`src/rtl/gold_code_gen.sv`:
```
// gold_code_gen: two-register Fibonacci Gold code generator feeding NUM_CH tap-selected channels.
// Define GOLD_EPOCH_EN to build the chip counter and epoch strobe; otherwise Chip_Count/Epoch read 0.
module gold_code_gen #(
  parameter int                  LFSR_LEN = 10,
  parameter logic [LFSR_LEN-1:0] POLY_A   = 10'h204,
  parameter logic [LFSR_LEN-1:0] POLY_B   = 10'h3A6,
  parameter logic [LFSR_LEN-1:0] INIT_A   = 10'h3FF,
  parameter logic [LFSR_LEN-1:0] INIT_B   = 10'h3FF,
  parameter int                  NUM_CH   = 1,
  parameter int                  SELW     = $clog2(LFSR_LEN)
) (
  input  logic                     Clock,
  input  logic                     Reset_n,
  input  logic                     Enable,
  input  logic                     Load,
  input  logic                     Fill_En_A,
  input  logic                     Fill_En_B,
  input  logic                     New_Fill_A,
  input  logic                     New_Fill_B,
  input  logic [NUM_CH*2*SELW-1:0] Tap_Sel,
  output logic [NUM_CH-1:0]        Gold_Code,
  output logic                     Code_Valid,
  output logic                     Lockup,
  output logic [LFSR_LEN-1:0]      Chip_Count,
  output logic                     Epoch
);

  localparam int CH_W = 2 * SELW;

  logic [LFSR_LEN-1:0] reg_a_q, reg_a_d;
  logic [LFSR_LEN-1:0] reg_b_q, reg_b_d;
  logic [NUM_CH-1:0]   gold_q, gold_d;
  logic                valid_q, valid_d;
  logic                lockup_q, lockup_d;
  logic [NUM_CH-1:0]   chips;
  logic                fb_a;
  logic                fb_b;
  logic                any_fill;
  logic                chip_step;

  function automatic logic tap_bit(input logic [LFSR_LEN-1:0] r,
                                   input logic [SELW-1:0]     sel);
    logic [31:0] idx;
    idx = 32'(sel);
    if (idx < 32'(LFSR_LEN)) begin
      return r[sel];
    end
    return r[0];
  endfunction

  // Chips are formed from the pre-shift state, so they are valid in the same cycle Enable is seen.
  always_comb begin
    chips = '0;
    for (int c = 0; c < NUM_CH; c++) begin
      chips[c] = reg_a_q[LFSR_LEN-1]
               ^ tap_bit(reg_b_q, Tap_Sel[c*CH_W +: SELW])
               ^ tap_bit(reg_b_q, Tap_Sel[c*CH_W + SELW +: SELW]);
    end
  end

  always_comb begin
    fb_a      = ^(reg_a_q & POLY_A);
    fb_b      = ^(reg_b_q & POLY_B);
    any_fill  = Fill_En_A | Fill_En_B;
    chip_step = Enable & ~Load & ~any_fill;
  end

  always_comb begin
    reg_a_d  = reg_a_q;
    reg_b_d  = reg_b_q;
    gold_d   = gold_q;
    valid_d  = 1'b0;
    lockup_d = (reg_a_q == '0) || (reg_b_q == '0);

    if (Load) begin
      reg_a_d = INIT_A;
      reg_b_d = INIT_B;
    end else begin
      // A filling register never takes feedback; the other one may still step with Enable.
      if (Fill_En_A) begin
        reg_a_d = {reg_a_q[LFSR_LEN-2:0], New_Fill_A};
      end else if (Enable) begin
        reg_a_d = {reg_a_q[LFSR_LEN-2:0], fb_a};
      end

      if (Fill_En_B) begin
        reg_b_d = {reg_b_q[LFSR_LEN-2:0], New_Fill_B};
      end else if (Enable) begin
        reg_b_d = {reg_b_q[LFSR_LEN-2:0], fb_b};
      end

      if (chip_step) begin
        gold_d  = chips;
        valid_d = 1'b1;
      end
    end
  end

  always_ff @(posedge Clock) begin
    if (!Reset_n) begin
      reg_a_q  <= INIT_A;
      reg_b_q  <= INIT_B;
      gold_q   <= '0;
      valid_q  <= 1'b0;
      lockup_q <= 1'b0;
    end else begin
      reg_a_q  <= reg_a_d;
      reg_b_q  <= reg_b_d;
      gold_q   <= gold_d;
      valid_q  <= valid_d;
      lockup_q <= lockup_d;
    end
  end

  assign Gold_Code  = gold_q;
  assign Code_Valid = valid_q;
  assign Lockup     = lockup_q;

`ifdef GOLD_EPOCH_EN
  localparam logic [LFSR_LEN-1:0] CNT_LAST = {{(LFSR_LEN-1){1'b1}}, 1'b0};
  localparam logic [LFSR_LEN-1:0] CNT_ONE  = {{(LFSR_LEN-1){1'b0}}, 1'b1};

  logic [LFSR_LEN-1:0] cnt_q, cnt_d;
  logic                started_q, started_d;
  logic                epoch_q, epoch_d;

  // started_q marks that a chip has been emitted since the last clear, so the next one continues the index.
  always_comb begin
    cnt_d     = cnt_q;
    started_d = started_q;
    epoch_d   = 1'b0;
    if (Load || any_fill) begin
      cnt_d     = '0;
      started_d = 1'b0;
    end else if (Enable) begin
      if (!started_q || (cnt_q == CNT_LAST)) begin
        cnt_d = '0;
      end else begin
        cnt_d = cnt_q + CNT_ONE;
      end
      started_d = 1'b1;
      epoch_d   = (cnt_d == '0);
    end
  end

  always_ff @(posedge Clock) begin
    if (!Reset_n) begin
      cnt_q     <= '0;
      started_q <= 1'b0;
      epoch_q   <= 1'b0;
    end else begin
      cnt_q     <= cnt_d;
      started_q <= started_d;
      epoch_q   <= epoch_d;
    end
  end

  assign Chip_Count = cnt_q;
  assign Epoch      = epoch_q;
`else
  assign Chip_Count = '0;
  assign Epoch      = 1'b0;
`endif

endmodule
```
`config.mk`:
```
export PLATFORM = asap7
export DESIGN_NAME = gold_code_gen
export DESIGN_NICKNAME = d
export VERILOG_FILES = /design/src/rtl/gold_code_gen.sv
export SDC_FILE = /design/constraint.sdc
export NUM_CORES = 1
export LEC_CHECK = 0
export BUFFER_PORTS_ARGS = -buffer_cell BUFx2_ASAP7_75t_R
export CAP_MARGIN = 0
export CORE_UTILIZATION = 40
export CORNER = TC
export CTS_BUF_LIST = BUFx4_ASAP7_75t_R BUFx8_ASAP7_75t_R
export DETAILED_ROUTE_END_ITERATION = 10
export GPL_ROUTABILITY_DRIVEN = 0
export PLACE_DENSITY_LB_ADDON = 0.05
export SLEW_MARGIN = 10
export SYNTH_ARGS = -nofsm -noshare
export SYNTH_HDL_FRONTEND = slang
export SYNTH_SLANG_ARGS = --single-unit
```
`constraint.sdc`:
```
# times in ps, capacitances in fF
create_clock -name Clock -period 390 [get_ports Clock]
set_clock_uncertainty 10 [all_clocks]
set_input_delay 0 -clock Clock [delete_from_list [all_inputs] [get_ports Clock]]
set_output_delay 0 -clock Clock [all_outputs]
set_load 5 [all_outputs]
```
# Word level (Yosys, flattened, before mapping)
# Cells that the tools add are included.
# op_classes
magnitude_cmp	4
mux	15
bitwise_logic	8
n_reduce_logical	9
# ops
cell	count
$mux W10	4
$logic_not A10 Y1	2
$reduce_xor A10 Y1	2
$lt A4 B5 Y1 const B	2
$mux W1	9
$bmux W1 S4	2
$lt A4 B4 Y1 const B	2
$reduce_bool A2 Y1	2
$not A1 Y1	3
$and A1 B1 Y1	2
$reduce_and A2 Y1	1
$reduce_or A2 Y1	1
$xor A1 B1 Y1	2
$logic_or A1 B1 Y1	1
$or A1 B1 Y1	1
# word_totals
regBits	23
input_bits	16
word_cells	41

# Longest topological paths before layout
# Gate-level depths: netlist (run 1).
# logic_depth
ltp_word	6
mapped_depth	8
mapped_depth_nobuf	7

# Worst setup path before layout (run 1)
# No wires, ideal clock.
# synth_path
kind	flip-flop to flip-flop
from	register reg_b_q[0]
to	register gold_q (netlist: Gold_Code)
setup_time_ps	20.1
t_arrival_ps	246.8
required_time_ps	359.9
path_slack_ps	113.1
path_stages_with_launch	8
path_buffers	0
cell_sequence	DFFHQNx1 INVx1 OA211x2 OR3x1 AO32x1 XNOR2x1 XNOR2x1 OA211x2
# synth_between
elab_chain_len	6
elab_cells_between_ends	10
cone_classes	mux (8); bitwise (2)
# synth_lines
item	line_no	text
start: declaration	31	logic [LFSR_LEN-1:0] reg_b_q, reg_b_d;
start signal: assignment	108	reg_b_q <= reg_b_d;
$bmux W1 S4	46	return r[sel];
$mux W1 (not written as such)	46	
$mux W1	45	if (idx < 32'(LFSR_LEN)) begin
$mux W1	48	return r[0];
$xor A1 B1 Y1	56	^ tap_bit(reg_b_q, Tap_Sel[c*CH_W +: SELW])
$xor A1 B1 Y1 (*)	57	^ tap_bit(reg_b_q, Tap_Sel[c*CH_W + SELW +: SELW]);
end signal: assignment	109	gold_q <= gold_d;
end: declaration	32	logic [NUM_CH-1:0] gold_q, gold_d;
# Every way passes the cells marked *; elsewhere a longest branch is shown, timed or not. The select of a mux whose other input is x is not followed.
# A chain may end at the register's enable or synchronous reset.

# Worst setup path in the final report (run 1)
# Same ends and word-level chain as after synthesis.

==> results of run 1 <==
-- through the flow --
stage / cells / hold WS (ps)
2_1_floorplan: 184 / -6.91
3_3_place_gp: 239 / 14.3
3_5_place_dp: 239 / 14.8
4_1_cts: 263 / 1.95
5_1_grt: 263 / 2.85
6_report: 263 / 2.10
-- repair_timing --
action	4_1_cts	5_1_grt
setup buffers	0	0
hold endpoints to repair	23	0
hold buffers	20	0
-- worst max-delay path: cells and delay by family (launching register included) --
family / cells / cell delay [ps]
AO/OA/AOI/OAI: 3 / 100
XOR/XNOR: 2 / 47
buffers and inverters: 1 / 23
flip-flops: 1 / 75
AND/OR/NAND/NOR: 1 / 29
-- cells in the mapped netlist --
library cell,count
AND2x2,27
AND3x1,1
AND4x1,7
AO21x1,28
AO32x1,2
AOI211x1,1
AOI21x1,1
AOI221x1,1
BUFx2,15
BUFx6f,1
DFFHQNx1,23
INVx1,14
NAND2x1,26
NOR2x1,4
OA211x2,5
OA21x2,1
OAI21x1,2
OR2x2,2
OR3x1,3
OR4x1,1
TIELOx1,1
XNOR2x1,2
XNOR2x2,6
-- where the power goes --
group	internal, mW	leakage, nW	switching, mW	total (mW)
combinational	0.00966	16.6	0.0142	0.0239
clock	0.0147	0.409	0.0222	0.0369
sequential	0.0699	4.91	0.000756	0.0706
-- logic make-up (layout without fill, tap and decap cells) --
family,after synthesis,count (layout)
compound gates,41,41
xor+xnor,8,8
buf+inv,30,57
flops,23,23
other cells,1,11
simple gates,71,71
-- flip-flops by register name, summed over array words and instances, names as in the netlist --
register / cells
reg_a_q: 10
reg_b_q: 10
Code_Valid: 1
Gold_Code: 1
Lockup: 1
-- worst max-delay path by stage --
stage                                  from                     end  slack, ps
CTS                 reg_b_q[0]$_SDFFE_PP1P_  Gold_Code$_SDFFE_PN0P_        106
floorplan           reg_b_q[0]$_SDFFE_PP1P_  Gold_Code$_SDFFE_PN0P_        113
finish              reg_b_q[0]$_SDFFE_PP1P_  Gold_Code$_SDFFE_PN0P_        106
detailed placement  reg_b_q[0]$_SDFFE_PP1P_  Gold_Code$_SDFFE_PN0P_        104
global route        reg_b_q[0]$_SDFFE_PP1P_  Gold_Code$_SDFFE_PN0P_        102
global placement    reg_b_q[0]$_SDFFE_PP1P_  Gold_Code$_SDFFE_PN0P_        106
-- final cells by class --
type                            count  share of cell area [%]
Inverter                           14                    2.52
Tie cell                           11                    1.98
Multi-Input combinational cell    120                    48.3
Timing Repair Buffer               39                    11.8
Clock inverter                      1                   0.240
Clock buffer                        3                    1.26
Tap cell                           52                    6.25
Sequential cell                    23                    27.6
-- per-layer routing --
layer	global-route usage (%)	up-vias
M5	3.05	0
M1	-	623
M4	1.58	23
M2	12.9	803
M3	11.1	64
M6	0	0
M7	0	-
==> results_dict.tcl, run 1 <==
set metrics [dict create \
    post-synth-top-area-cell "DFFHQNx1" \
    ys_seq_area_share_pct 33.0 \
    min_from "Tap_Sel[7]" \
    grt_usage_pct 5.85 \
    p_per_area_mw_per_mm2 5410 \
    totalPowerFinal_mw 0.131 \
    drive_above_1_share_pct 39.8 \
    ir_worst_vdd_uv 1230 \
    clk_path_buf_depth 2 \
    synth_warnings 1 \
    port_buffers 18 \
    fin_ws_ps 106 \
    die_w_um 9.13 \
    synthTopCellsByArea "DFFHQNx1 33%, AO21x1 12%, AND2x2 12%, NAND2x1 11%, BUFx2 5.4%" \
    wl_m2_um 163 \
    crit_fanout 6 \
    multi_input_area_um2 11.7 \
    hold-path-cell-count 4 \
    nets 228 \
    final_core_util_pct 48.9 \
    ant_nets 0 \
    cts_resized 0 \
    hold_class "in -> reg" \
    place_area_um2 22.5 \
    cts_root_buf "BUFx4" \
    rows 26 \
    ys_seq_elements 23 \
    area_delta_synth_final_pct 19.4 \
    dr_wl_m4_um 19 \
    final_cell_mix "38 x BUFx2, 28 x AO21x1, 27 x AND2x2" \
    routed_wl_um 378 \
    via_count 1513 \
    r2r_cells 7 \
    status "complete, no violations" \
    cp_slowest_cell "DFFHQNx1" \
    synth_compound_area_share_pct 20.1 \
    syn_area_per_cell_um2 0.117 \
    cp-start-kind "register" \
    wl_m3_um 169 \
    synth_adder_area_share_pct 0 \
    clk_latency_ps 53 \
    synth_top_area_share_pct 33.0 \
    fin_area_um2 24.3 \
    max_cap_violations 0 \
    start_util_pct 41.0 \
    synth_xor_xnor_area_share_pct 6.45 \
    arrival_ps 328 \
    grt-ovfl-total 0 \
    worst_pin_slew_ps 77.3 \
    dr.pass1.iters 2 \
    relSlewSlack_pct 75.8 \
    whs_endpoint "Gold_Code$_SDFFE_PN0P_" \
    critical_path.cell_chain "INVx1, OA211x2, OR3x1, AO32x1, XNOR2x1, XNOR2x1, OA211x2" \
    drc 0 \
    finalCritPeriodShare_pct 72.7 \
    synth_comb_area_leader "simple AND/OR/NAND/NOR gates" \
    cts_htree_levels 1 \
    nFillCells 288 \
    r2r_end "Gold_Code$_SDFFE_PN0P_" \
    period_minus_slack_ps 284 \
    grt_max_degree 21 \
    crit_path_end_kind "register" \
    top_layer "M5" \
    drt_iter0_markers 27 \
    cp.required_ps 434 \
    die_height_um 9.13 \
    cts_tree "built" \
    setup_viol_count_final 0 \
    slowest_delay_ps 75 \
    power.leakage_nw 21.9 \
    rsz0062_at_grt "false" \
    diodes 0 \
    cts_sinks 23 \
    slew_viol_final 0 \
    rrSetupSlack_ps 106 \
    boundaryPins 30 \
    first_global_vias 1513 \
    max_freq_mhz 3530 \
    synth_simple_gate_area_share_pct 31.1 \
    final_common_cell "BUFx2" \
    r2r_start "reg_b_q[0]$_SDFFE_PP1P_" \
    core_area_um2 49.7 \
    finalHoldViolCount 0 \
    dpl.hpwl_um 276 \
    viasPerCell 5.75 \
    synth_cell_types 23 \
    place_ws_ps 104 \
    clk_pin_slew_ps 27 \
    synthCells 174 \
    grt_pass1_wl_um 650 \
    avgRoutedWirePerCell_um 1.44 \
    synth_area_um2 20.3 \
    area.sequential_um2 6.71 \
    die_area_um2 83.4 \
    crit_type "reg -> reg" \
    setup_tns_ps 0 \
    cts_made_buffers 3 \
]
Power figures use the tool's default switching activity.
==> inputs of run 2 (changes only) <==
--- a/config.mk
+++ b/config.mk
@@ -5,6 +5,7 @@
 export SDC_FILE = /design/constraint.sdc
 export NUM_CORES = 1
 export LEC_CHECK = 0
+export ABC_AREA = 1
 export BUFFER_PORTS_ARGS = -buffer_cell BUFx2_ASAP7_75t_R
 export CAP_MARGIN = 0
 export CORE_UTILIZATION = 40
==> constraint.sdc (replaced) <==
# times in ps, capacitances in fF
create_clock -name Clock -period 240 [get_ports Clock]
set_clock_uncertainty 10 [all_clocks]
set_input_delay 0 -clock Clock [delete_from_list [all_inputs] [get_ports Clock]]
set_output_delay 0 -clock Clock [all_outputs]
set_load 5 [all_outputs]
==> run 2 against run 1 <==
Register-to-register slack got worse by 94 ps. Clock-buffer cell count increased by 1. Die area increased by 5.4%. Sequential power increased by 71%. Global-route usage about the same. Hold slack improved by 1.5 ps. First-iteration DRC count decreased by 7.4%. Total power increased by 90%. Wire length increased by 0.53%. Final area increased by 7.1%. Critical endpoint unchanged.
==> results_dict.tcl, run 2 <==
set metrics [dict create \
    crit_path_end "Gold_Code$_SDFFE_PN0P_" \
    sw_frac_of_total_pct 29.2 \
    worst_pin_slew_ps 64.0 \
    grt_pass1_wl_um 658 \
    rsz0062_at_grt "false" \
    clk_path_buf_depth 2 \
    syn_area_per_cell_um2 0.112 \
    synth_top_area_share_pct 30.9 \
    start_util_pct 40.6 \
    finalCritPeriodShare_pct 95.0 \
    die_w_um 9.37 \
    final_cell_mix "40 x BUFx2, 30 x INVx1, 26 x NOR2x1" \
    clock_power_share_pct 25.7 \
    port_buffers 18 \
    crit_type "reg -> reg" \
    ys_seq_area_share_pct 30.9 \
    power.leakage_nw 20.3 \
    status "complete, no violations" \
    yosysMostFrequentCell "INVx1" \
    die_height_um 9.37 \
    core_area_um2 53.5 \
    first_global_vias 1513 \
    drt_iter0_markers 25 \
    max_cap_violations 0 \
    post-synth-top-area-cell "DFFHQNx1" \
    cts_made_buffers 3 \
    nFillCells 315 \
    crit_start "reg_b_q[0]$_SDFFE_PP1P_" \
    clk_pin_slew_ps 25 \
    crit_fanout 5 \
    cts_htree_levels 1 \
    routed_wl_um 380 \
    drc 0 \
    cp-start-kind "register" \
    synthCells 194 \
    fin_ws_ps 12.0 \
    wl_m2_um 164 \
    finalHoldViolCount 0 \
    final_common_cell "BUFx2" \
    p_sw_mw 0.0728 \
    grt_usage_pct 5.82 \
    dr_wl_m4_um 32 \
    synth-main-ff-cell "DFFHQNx1" \
    r2r_cells 7 \
    p_int_mw 0.177 \
    ant_nets 0 \
    grt_max_degree 21 \
    rrSetupSlack_ps 12 \
    arrival_ps 262 \
    avgRoutedWirePerCell_um 1.32 \
    relSlewSlack_pct 80.0 \
    cts_sinks 23 \
    period_minus_slack_ps 228 \
    setup_viol_count_final 0 \
    ys_seq_elements 23 \
    cts_tree "built" \
    rows 27 \
    cts_root_buf "BUFx4" \
    synthTopCellsByCount "30 x INVx1, 26 x NOR2x1, 23 x DFFHQNx1" \
    synth_area_um2 21.7 \
    place_ws_ps 8.98 \
    r2r_start "reg_b_q[0]$_SDFFE_PP1P_" \
    die_area_um2 87.8 \
    cts_resized 0 \
    combPwrFrac_pct 25.9 \
    r2r_end "Gold_Code$_SDFFE_PN0P_" \
    drive_above_1_share_pct 35.5 \
    nets 251 \
    clk_latency_ps 53 \
    p_per_area_mw_per_mm2 9600 \
    boundaryPins 30 \
    area_delta_synth_final_pct 19.6 \
    dr.pass1.iters 2 \
    cts_setup_buffers 0 \
    seq_power_share_pct 48.4 \
    dpl.hpwl_um 294 \
    via_count 1521 \
    max_freq_mhz 4390 \
    synthTopCellsByArea "DFFHQNx1 31%, NOR2x1 10%, OR3x1 8.0%, AOI21x1 8.0%, AND2x2 7.6%" \
    cp.required_ps 273 \
    async_flop_share_pct 0 \
    hold_class "in -> reg" \
    wl_m3_um 172 \
    crit_path_end_kind "register" \
    diodes 0 \
    viasPerCell 5.28 \
    largest_registers "reg_a_q (10), reg_b_q (10)" \
    synth_cell_types 23 \
    grt-ovfl-total 0 \
    hold_buffers 22 \
    synth_warnings 1 \
    ir_worst_vdd_uv 2530 \
    setup_tns_ps 0 \
    slew_viol_final 0 \
]
run 2: cell types whose count changed in the layout (fill, tap and decap cells not counted), moves of 5 or more:
cell,delta
OR3x1,+17
OA211x2,-5
NOR2x1,+22
AND2x2,-8
AOI21x1,+14
AND4x1,-7
AO21x1,-22
INVx1,+16
XOR2x2,+6
NAND2x1,-19
run 2: critical path: stages, from the launching register on:
cell	delay, ps
DFFHQNx1	74
INVx1	28
OAI21x1	14
AOI21x1	17
AOI21x1	16
XOR2x2	37
AOI21x1	10
AOI21x1	12
run 2: power by group through the flow:
stage	logic [mW]	registers, mW	clock network (mW)
2_1_floorplan	0.0522	0.125	0
3_3_place_gp	0.0580	0.126	0
3_5_place_dp	0.0583	0.126	0
4_1_cts	0.0645	0.121	0.0665
5_1_grt	0.0681	0.121	0.0687
6_report	0.0646	0.121	0.0641
run 2: worst min path at each step:
stage	slack (ps)	cells after the start	from	to
2_1_floorplan	-2	2	Fill_En_B	reg_b_q[0]$_SDFFE_PP1P_
3_3_place_gp	17	3	New_Fill_B	reg_b_q[0]$_SDFFE_PP1P_
3_5_place_dp	18	3	New_Fill_B	reg_b_q[0]$_SDFFE_PP1P_
4_1_cts	2	6	New_Fill_A	reg_a_q[0]$_SDFFE_PP1P_
5_1_grt	4	6	New_Fill_A	reg_a_q[0]$_SDFFE_PP1P_
6_report	4	7	Tap_Sel[6]	Gold_Code$_SDFFE_PN0P_
run 2: through the flow:
step                power (mW)  hold slack [ps]  area (um2)  instances  utilization [%]
floorplan                0.177            -1.83        22.2        204                -
global placement         0.184             17.2        24.0        262             44.8
detailed placement       0.184             17.7        24.0        262             44.8
CTS                      0.252             2.45        26.0        288             48.6
global route             0.258             4.01        26.0        288             48.6
finish                   0.250             3.64        26.0        288             48.6
run 2: final cells by class:
class                           count  area (um2)  share of cell area [%]
Clock buffer                        4       0.408                    1.57
Tap cell                           54        1.57                    6.06
Tie cell                           11       0.481                    1.85
Multi-Input combinational cell    120        12.1                    46.5
Inverter                           32        1.47                    5.66
Sequential cell                    23        6.71                    25.8
Timing Repair Buffer               44        3.27                    12.6
run 2: layer usage:
metal / global-route usage (%) / part of all wire [%]
M4: 2.44 / 8.4
M5: 1.72 / 2.9
M2: 13.5 / 43
M6: 0 / 0
M3: 10.7 / 45
M7: 0 / 0
run 2: logic make-up (layout without fill, tap and decap cells):
logic type | after synthesis | after routing | share of synthesized area [%]
and+or+nand+nor | 78 | 78 | 32.1
DFF | 23 | 23 | 30.9
AOI/OAI and AO/OA | 34 | 34 | 17.6
other | 1 | 11 | 0.201
buffers and inverters | 50 | 80 | 13.3
xor gates and xnor gates | 8 | 8 | 5.90
==> inputs of run 3 (changes only) <==
--- a/config.mk
+++ b/config.mk
@@ -5,10 +5,11 @@
 export SDC_FILE = /design/constraint.sdc
 export NUM_CORES = 1
 export LEC_CHECK = 0
-export ABC_AREA = 1
 export BUFFER_PORTS_ARGS = -buffer_cell BUFx2_ASAP7_75t_R
 export CAP_MARGIN = 0
-export CORE_UTILIZATION = 40
+export CELL_PAD_IN_SITES_DETAIL_PLACEMENT = 0
+export CELL_PAD_IN_SITES_GLOBAL_PLACEMENT = 2
+export CORE_UTILIZATION = 32
 export CORNER = TC
 export CTS_BUF_LIST = BUFx4_ASAP7_75t_R BUFx8_ASAP7_75t_R
 export DETAILED_ROUTE_END_ITERATION = 10
==> run 3 against run 2 <==
The flow now finishes with violations (setup timing). Worst setup slack got worse by 29 ps. Utilization fell by 7.5 points. Cell count fell by 2.4%. Wire length rose by 5.0%. Highest routed layer unchanged. Clock-buffer cell count fell by 1. Critical path type unchanged. Final area fell by 1.8%. Clock power fell by 7.0%. Largest cell class unchanged. Sequential share of layout area rose by 0.47 points. Register-to-register slack got worse by 29 ps.
==> results_dict.tcl, run 3 (synthesis results as in run 1) <==
set metrics [dict create \
    wl_m3_um 190 \
    worst_pin_slew_ps 73.7 \
    status "complete, but fails checks" \
    dr_wl_m4_um 29 \
    first_global_vias 1452 \
    setup_viol_count_final 2 \
    clock_power_share_pct 27.9 \
    rsz0062_at_grt "true" \
    die_w_um 9.97 \
    finalCritPeriodShare_pct 107 \
    nFillCells 331 \
    drc 0 \
    core_area_um2 62.2 \
    dr.pass1.iters 2 \
    clk_pin_slew_ps 26 \
    p_sw_mw 0.0599 \
    viasPerCell 5.55 \
    setup_tns_ps -25.4 \
    p_int_mw 0.154 \
    cts_sinks 23 \
    port_buffers 18 \
    die_area_um2 99.4 \
    largest_registers "reg_a_q (10), reg_b_q (10)" \
    slew_viol_final 0 \
    cts_htree_levels 1 \
    grt_usage_pct 5.11 \
    dpl.hpwl_um 302 \
    cts_tree "built" \
    relSlewSlack_pct 77.0 \
    cts_root_buf "BUFx4" \
    drive_above_1_share_pct 43.0 \
    period_minus_slack_ps 257 \
    fin_ws_ps -17.1 \
    clk_path_buf_depth 2 \
    nets 240 \
    power.leakage_nw 24.4 \
    grt_max_degree 20 \
    via_count 1559 \
    grt-ovfl-total 0 \
    max_cap_violations 0 \
    area_delta_synth_final_pct 25.5 \
    max_freq_mhz 3890 \
    final_cell_mix "36 x BUFx2, 28 x AO21x1, 27 x AND2x2" \
    crit_fanout 3 \
    routed_wl_um 399 \
    grt_pass1_wl_um 653 \
    cp-start-kind "register" \
    sw_frac_of_total_pct 28.1 \
    arrival_ps 299 \
    final_core_util_pct 41.1 \
    crit_path_end_kind "register" \
    p_per_area_mw_per_mm2 8360 \
    avgRoutedWirePerCell_um 1.42 \
    hold_class "in -> reg" \
    violations "setup timing" \
    final_common_cell "BUFx2" \
    combPwrFrac_pct 18.6 \
    cts_made_buffers 3 \
    finalHoldViolCount 0 \
    crit_type "reg -> reg" \
    start_util_pct 32.7 \
    die_height_um 9.97 \
    clk_latency_ps 53 \
    wl_m2_um 161 \
    rows 29 \
    drt_iter0_markers 37 \
    seq_power_share_pct 53.5 \
    ir_worst_vdd_uv 2180 \
    diodes 0 \
    cp.required_ps 282 \
    boundaryPins 30 \
    ant_nets 0 \
]
run 3: changes by cell type in the layout (fill, tap and decap cells not counted), moves of 11 or more:
cell,change
AO21x1,+22
AOI21x1,-14
BUFx3,+11
INVx1,-16
NAND2x1,+19
NOR2x1,-22
OR3x1,-17
run 3: layout make-up:
type                       instances  area, um2  area share, %
inverter                          14      0.612           2.40
tie                               11      0.481           1.88
tap                               58       1.69           6.62
timing repair buffer              51       3.94           15.4
multi-input combinational        120       11.7           46.0
clock buffer                       3      0.306           1.20
sequential                        23       6.71           26.3
clock inverter                     1     0.0583          0.228
run 3: critical path, cell delays in order, from the launching register on:
cell,delay (ps)
DFFHQNx1,63
NAND2x1,11
OA211x2,35
OR3x1,26
AO32x1,34
XNOR2x1,25
XNOR2x1,21
OA211x2,31
run 3: worst paths after layout:
path	end	slack, ps	cells after the start	start
hold / removal	Gold_Code$_SDFFE_PN0P_	0.9	4	Tap_Sel[7]
setup reg to reg	Gold_Code$_SDFFE_PN0P_	-17	7	reg_b_q[1]$_SDFFE_PP1P_
setup / recovery	Gold_Code$_SDFFE_PN0P_	-17	7	reg_b_q[1]$_SDFFE_PP1P_
hold reg to reg	reg_a_q[6]$_SDFFE_PP1P_	55	2	reg_a_q[5]$_SDFFE_PP1P_
run 3: metrics by stage:
step                cell area [um2]  hold WS (ps)  power [mW]  setup WS, ps  instances
floorplan                      20.8         -6.91       0.148         -34.8        184
global placement               23.8          14.6       0.154         -19.8        258
detailed placement             23.8          15.0       0.154         -20.4        258
CTS                            25.5         0.655       0.215         -17.6        281
global route                   25.5          2.72       0.220         -23.2        281
finish                         25.5         0.882       0.214         -17.1        281
run 3: metal layers:
layer | part of all wire [%] | global-route usage [%] | up-vias
M3 | 48 | 10.1 | 62
M1 | - | - | 647
M7 | 0 | 0 | -
M2 | 40 | 11.2 | 831
M6 | 0 | 0 | 0
M4 | 7.3 | 1.52 | 19
M5 | 4.5 | 1.93 | 0
run 3: what timing repair did:
item | CTS | global route
resized for setup | 0 | 0
endpoints found under the hold margin | 23 | 0
pin swaps | 4 | 1
setup buffers | 1 | 0
endpoints found under the setup margin | 2 | 2
hold buffers | 18 | 0
run 3: power groups by stage:
stage / logic, mW / registers (mW) / clock network [mW]
floorplan: 0.0282 / 0.119 / 0
global placement: 0.0352 / 0.119 / 0
detailed placement: 0.0351 / 0.119 / 0
CTS: 0.0396 / 0.114 / 0.0613
global route: 0.0418 / 0.114 / 0.0638
finish: 0.0397 / 0.114 / 0.0596
